==> config.mk <==
export PLATFORM = asap7
export DESIGN_NAME = bp_fe_bp_update_fifo
export DESIGN_NICKNAME = d
export VERILOG_FILES = /design/src/rtl/bp_fe_bp_update_fifo.sv
export SDC_FILE = /design/constraint.sdc
export NUM_CORES = 1
export LEC_CHECK = 0
export BUFFER_PORTS_ARGS = -buffer_cell BUFx4_ASAP7_75t_R
export CAP_MARGIN = 30
export CORE_ASPECT_RATIO = 1.75
export CORE_MARGIN = 1.5
export CORE_UTILIZATION = 45
export CORNER = WC
export CTS_CLUSTER_DIAMETER = 15
export DETAILED_ROUTE_END_ITERATION = 12
export GPL_TIMING_DRIVEN = 0
export HOLD_SLACK_MARGIN = 2.0
export PLACE_DENSITY = 0.66
export SKIP_CTS_REPAIR_TIMING = 1
export SYNTH_ARGS = -nofsm -noshare
export SYNTH_HDL_FRONTEND = slang
export SYNTH_SLANG_ARGS = --single-unit
==> constraint.sdc <==
# times in ps, capacitances in fF
create_clock -name clk_i -period 630 [get_ports clk_i]
set_input_delay 126 -clock clk_i [delete_from_list [all_inputs] [get_ports clk_i]]
set_output_delay 126 -clock clk_i [all_outputs]
set_load 5 [all_outputs]
==> src/rtl/bp_fe_bp_update_fifo.sv <==
// In-order FIFO of {bht index, prediction} captured at fetch; on resolve it issues
// the table write (valid, index, correct) one cycle later and tracks mispredicts.
module bp_fe_bp_update_fifo #(
    parameter int bht_idx_width_p     = 1,  // must be overridden
    parameter int fifo_els_p          = 8,
    parameter int mispred_cnt_width_p = 16
) (
    input  logic                            clk_i,
    input  logic                            reset_i,

    input  logic                            enq_v_i,
    input  logic [bht_idx_width_p-1:0]      enq_idx_i,
    input  logic                            enq_pred_i,
    output logic                            enq_ready_o,

    input  logic                            resolve_v_i,
    input  logic                            resolve_taken_i,
    output logic                            resolve_ready_o,

    input  logic                            flush_i,

    output logic                            w_v_o,
    output logic [bht_idx_width_p-1:0]      idx_w_o,
    output logic                            correct_o,

    output logic [$clog2(fifo_els_p):0]     count_o,
    output logic                            underflow_o,
    output logic [mispred_cnt_width_p-1:0]  mispred_cnt_o
);

    localparam int ptr_width_lp   = $clog2(fifo_els_p);
    localparam int cnt_width_lp   = ptr_width_lp + 1;
    localparam int entry_width_lp = bht_idx_width_p + 1;

    // Entry layout: {idx, pred}
    logic [entry_width_lp-1:0]       mem_q [fifo_els_p];

    logic [ptr_width_lp-1:0]         rptr_q, rptr_d;
    logic [ptr_width_lp-1:0]         wptr_q, wptr_d;
    logic [cnt_width_lp-1:0]         count_q, count_d;

    logic                            w_v_q, w_v_d;
    logic [bht_idx_width_p-1:0]      idx_w_q, idx_w_d;
    logic                            correct_q, correct_d;
    logic                            underflow_q, underflow_d;
    logic [mispred_cnt_width_p-1:0]  mispred_cnt_q, mispred_cnt_d;

    logic                            full, empty;
    logic                            enq_fire, res_fire;
    logic [entry_width_lp-1:0]       head_entry;
    logic [bht_idx_width_p-1:0]      head_idx;
    logic                            head_pred;
    logic                            resolve_correct;

    assign full  = (count_q == cnt_width_lp'(fifo_els_p));
    assign empty = (count_q == '0);

    assign enq_ready_o     = ~full;
    assign resolve_ready_o = ~empty;

    // Flush kills both handshakes; readies themselves stay purely state-derived.
    assign enq_fire = enq_v_i & ~full & ~flush_i;
    assign res_fire = resolve_v_i & ~empty & ~flush_i;

    assign head_entry      = mem_q[rptr_q];
    assign head_idx        = head_entry[entry_width_lp-1:1];
    assign head_pred       = head_entry[0];
    assign resolve_correct = (head_pred == resolve_taken_i);

    always_comb begin
        rptr_d        = rptr_q;
        wptr_d        = wptr_q;
        count_d       = count_q;
        w_v_d         = res_fire;
        idx_w_d       = idx_w_q;
        correct_d     = correct_q;
        underflow_d   = resolve_v_i & empty & ~flush_i;
        mispred_cnt_d = mispred_cnt_q;

        if (flush_i) begin
            rptr_d  = '0;
            wptr_d  = '0;
            count_d = '0;
        end else begin
            if (enq_fire) begin
                wptr_d = wptr_q + ptr_width_lp'(1);
            end
            if (res_fire) begin
                rptr_d = rptr_q + ptr_width_lp'(1);
            end
            if (enq_fire && !res_fire) begin
                count_d = count_q + cnt_width_lp'(1);
            end else if (!enq_fire && res_fire) begin
                count_d = count_q - cnt_width_lp'(1);
            end
        end

        if (res_fire) begin
            idx_w_d   = head_idx;
            correct_d = resolve_correct;
            if (!resolve_correct && (mispred_cnt_q != '1)) begin
                mispred_cnt_d = mispred_cnt_q + mispred_cnt_width_p'(1);
            end
        end
    end

    always_ff @(posedge clk_i or posedge reset_i) begin
        if (reset_i) begin
            rptr_q        <= '0;
            wptr_q        <= '0;
            count_q       <= '0;
            w_v_q         <= 1'b0;
            idx_w_q       <= '0;
            correct_q     <= 1'b0;
            underflow_q   <= 1'b0;
            mispred_cnt_q <= '0;
        end else begin
            rptr_q        <= rptr_d;
            wptr_q        <= wptr_d;
            count_q       <= count_d;
            w_v_q         <= w_v_d;
            idx_w_q       <= idx_w_d;
            correct_q     <= correct_d;
            underflow_q   <= underflow_d;
            mispred_cnt_q <= mispred_cnt_d;
        end
    end

    // Storage needs no reset: occupancy alone decides which entries are live.
    always_ff @(posedge clk_i) begin
        if (enq_fire) begin
            mem_q[wptr_q] <= {enq_idx_i, enq_pred_i};
        end
    end

    assign w_v_o         = w_v_q;
    assign idx_w_o       = idx_w_q;
    assign correct_o     = correct_q;
    assign count_o       = count_q;
    assign underflow_o   = underflow_q;
    assign mispred_cnt_o = mispred_cnt_q;

endmodule

==> impl_metrics.json <==
{
  "syn_area_um2": 35.3,
  "cts.clk_slew.worst_paths_ps": 39,
  "tightest_slew_ps": 111,
  "hold_depth": 2,
  "dieWidth_um": 9.69,
  "setup_violations": 0,
  "tritoncts": "done",
  "finalCriticalPeriod_ps": 583,
  "drive_above_1_share_pct": 29.8,
  "status": "complete, no violations",
  "wl_per_cell_um": 1.53,
  "yosysSeqAreaShare_pct": 45.5,
  "slew_viol_final": 0,
  "start_util_pct": 46.8,
  "grt_pass1_wl_mm": 1.07,
  "num-fill-cells": 430,
  "hp-class": "in2reg",
  "reg2reg_depth": 12,
  "endpoint_kind": "flop",
  "htree_levels": 2,
  "critPathArrivalTime_ps": 640,
  "fmax_mhz": 1720,
  "row_count": 42,
  "power_density_nw_per_um2": 6320,
  "whs_ps": 70.8,
  "max_stage_delay_ps": 111,
  "drt-initial-drc-count": 24,
  "critPathMaxFanout": 19,
  "core_um2": 75.3,
  "wl_m2_um": 218,
  "worstSetupStartpointType": "flop",
  "rsz0062_at_grt": "false",
  "grt_max_degree": 17,
  "finalWirelength_um": 638,
  "clk_path_buf_depth": 2,
  "ys_types": 32,
  "cts_root_buf": "BUFx4",
  "grt_pass1_vias": 2312,
  "dp_hpwl_um": 499,
  "crit_required_ps": 687,
  "maxCapViolCount": 0,
  "ff2ff_setup_slack_ps": 47,
  "synth-main-ff-cell": "DFFASRHQNx1",
  "ant_nets": 0,
  "syn_inst": 259,
  "dr_total_vias": 2370,
  "hp-start": "flush_i",
  "ios": 34,
  "post_dp_cell_area_um2": 42.5,
  "clock-sinks": 46,
  "final_common_cell": "INVx1",
  "slew_headroom_pct": 65.4,
  "wl_m3_um": 368,
  "track_usage_pct": 5.83,
  "critPathSlowestCell": "DFFASRHQNx1",
  "power.leakage_nw": 443,
  "clock_latency_ps": 83,
  "stdcell_area_um2": 43.6,
  "yosys_warnings": 1,
  "route.detailed.drc": 0,
  "portBuffers": 32,
  "finalClockSkew_ps": 5.55,
  "period_share_pct": 92.5,
  "synthArstFlopShare_pct": 65.2,
  "layout_common_cells": "INVx1, BUFx4, DFFASRHQNx1, TIEHIx1",
  "syn_avg_cell_area_um2": 0.136,
  "cts_buffers": 5,
  "syn_to_final_growth_pct": 23.5,
  "die_height_um": 14.7,
  "vdd_drop_max_mv": 2.03,
  "die-area_um2": 143,
  "holdPathEnd": "count_o[3]",
  "r2r_start": "count_o[1]",
  "reg2reg_to": "count_o[2]",
  "m4_length_um": 28,
  "avgViaCountPerCell": 5.70,
  "gp_congestion": 0.529,
  "critPathKind": "reg2reg",
  "grt-ovfl-total": 0,
  "ys_seq_elements": 46,
  "fin_nets": 340,
  "postLayoutCoreUtil_pct": 57.8,
  "worstPathCellList": "AND3x4, AND2x2, OR3x1, BUFx6f, INVx2, BUFx6f, OR3x1, FAx1, AND3x1, AO21x1, XNOR2x2, AND2x2",
  "dr.pass1.iters": 3,
  "hold_viol_final": 0,
  "antenna_cells": 0
}
power by group:
group	total (mW)	switching [mW]	leakage [nW]	internal (mW)
Combinational	0.127	0.0639	306	0.0629
Clock	0.0373	0.0210	12.8	0.0162
Sequential	0.111	0.0196	124	0.0911
Total	0.275	0.105	443	0.170
worst max path at each step:
stage                    start         end  depth (start not counted)
floorplan           count_o[1]  count_o[2]                         13
detailed placement  count_o[2]  count_o[2]                         13
finish              count_o[1]  count_o[2]                         12
CTS                 count_o[1]  count_o[2]                         13
global route        count_o[1]  count_o[2]                         12
global placement    count_o[1]  count_o[2]                         13
worst max-delay path, delay by kind of cell (launching register included):
| kind | cells | cell delay [ps] |
|---|---|---|
| xor gates and xnor gates | 1 | 43 |
| AOI/OAI and AO/OA | 1 | 34 |
| and+or+nand+nor | 6 | 238 |
| buffers and inverters | 3 | 89 |
| adders and majority gates | 1 | 38 |
| DFF | 1 | 111 |
cells in the mapped netlist (4+ instances only):
| cell type | instances | area, um2 |
|---|---|---|
| INVx1 | 48 | 2.10 |
| OR4x1 | 4 | 0.408 |
| OA21x2 | 6 | 0.612 |
| OA211x2 | 5 | 0.583 |
| AO21x1 | 21 | 1.84 |
| XNOR2x2 | 11 | 1.76 |
| XNOR2x1 | 7 | 1.22 |
| AND4x1 | 7 | 0.714 |
| DFFASRHQNx1 | 30 | 11.4 |
| DFFHQNx1 | 16 | 4.67 |
| OR3x1 | 8 | 0.700 |
| NOR2x1 | 18 | 1.57 |
| AND3x1 | 18 | 1.57 |
| AND4x2 | 7 | 0.816 |
| NAND2x1 | 21 | 1.84 |
sequential cells by signal, summed over array words and instances, names as in the netlist:
signal	count
count_o	4
idx_w_o	1
rptr_q	3
mem_q	16
mispred_cnt_o	16
correct_o	1
w_v_o	1
underflow_o	1
wptr_q	3
kinds of logic (layout without fill, tap and decap cells):
kind of cell / Yosys count / after routing / synth area share [%]
AOI/OAI and AO/OA: 33 / 33 / 8.93
xor gates and xnor gates: 19 / 19 / 8.93
adders and majority gates: 1 / 1 / 0.579
buffers and inverters: 58 / 102 / 8.76
DFF: 46 / 46 / 45.5
other: 1 / 30 / 0.124
and+or+nand+nor: 101 / 101 / 27.2
layout make-up:
| class | instances | area [um2] | share of cell area (%) |
|---|---|---|---|
| buffer | 7 | 0.758 | 1.74 |
| tie | 30 | 1.31 | 3.01 |
| timing repair buffer | 37 | 3.76 | 8.63 |
| clock buffer | 7 | 0.729 | 1.67 |
| tap | 84 | 2.45 | 5.62 |
| multi-input combinational | 154 | 16.2 | 37.2 |
| inverter | 50 | 2.23 | 5.12 |
| sequential | 46 | 16.0 | 36.8 |
| clock inverter | 1 | 0.0729 | 0.167 |
routing by layer:
metal	up-vias	global-route usage, %	part of all wire (%)
M1	947	-	-
M2	1311	10.2	34
M3	82	14.0	58
M4	30	1.61	4.4
M5	0	2.21	3.4
M6	0	0	0
M7	-	0	0
through the flow:
step	TNS, ps	power [mW]	std cells	setup slack [ps]
floorplan	0	0.203	288	31.8
finish	0	0.275	416	47.0
global route	0	0.286	416	29.0
global placement	-1.46	0.238	404	-1.46
detailed placement	-1.93	0.239	405	-1.93
CTS	-7.92	0.275	413	-7.92
No activity file was read; power rests on OpenSTA's default activity.
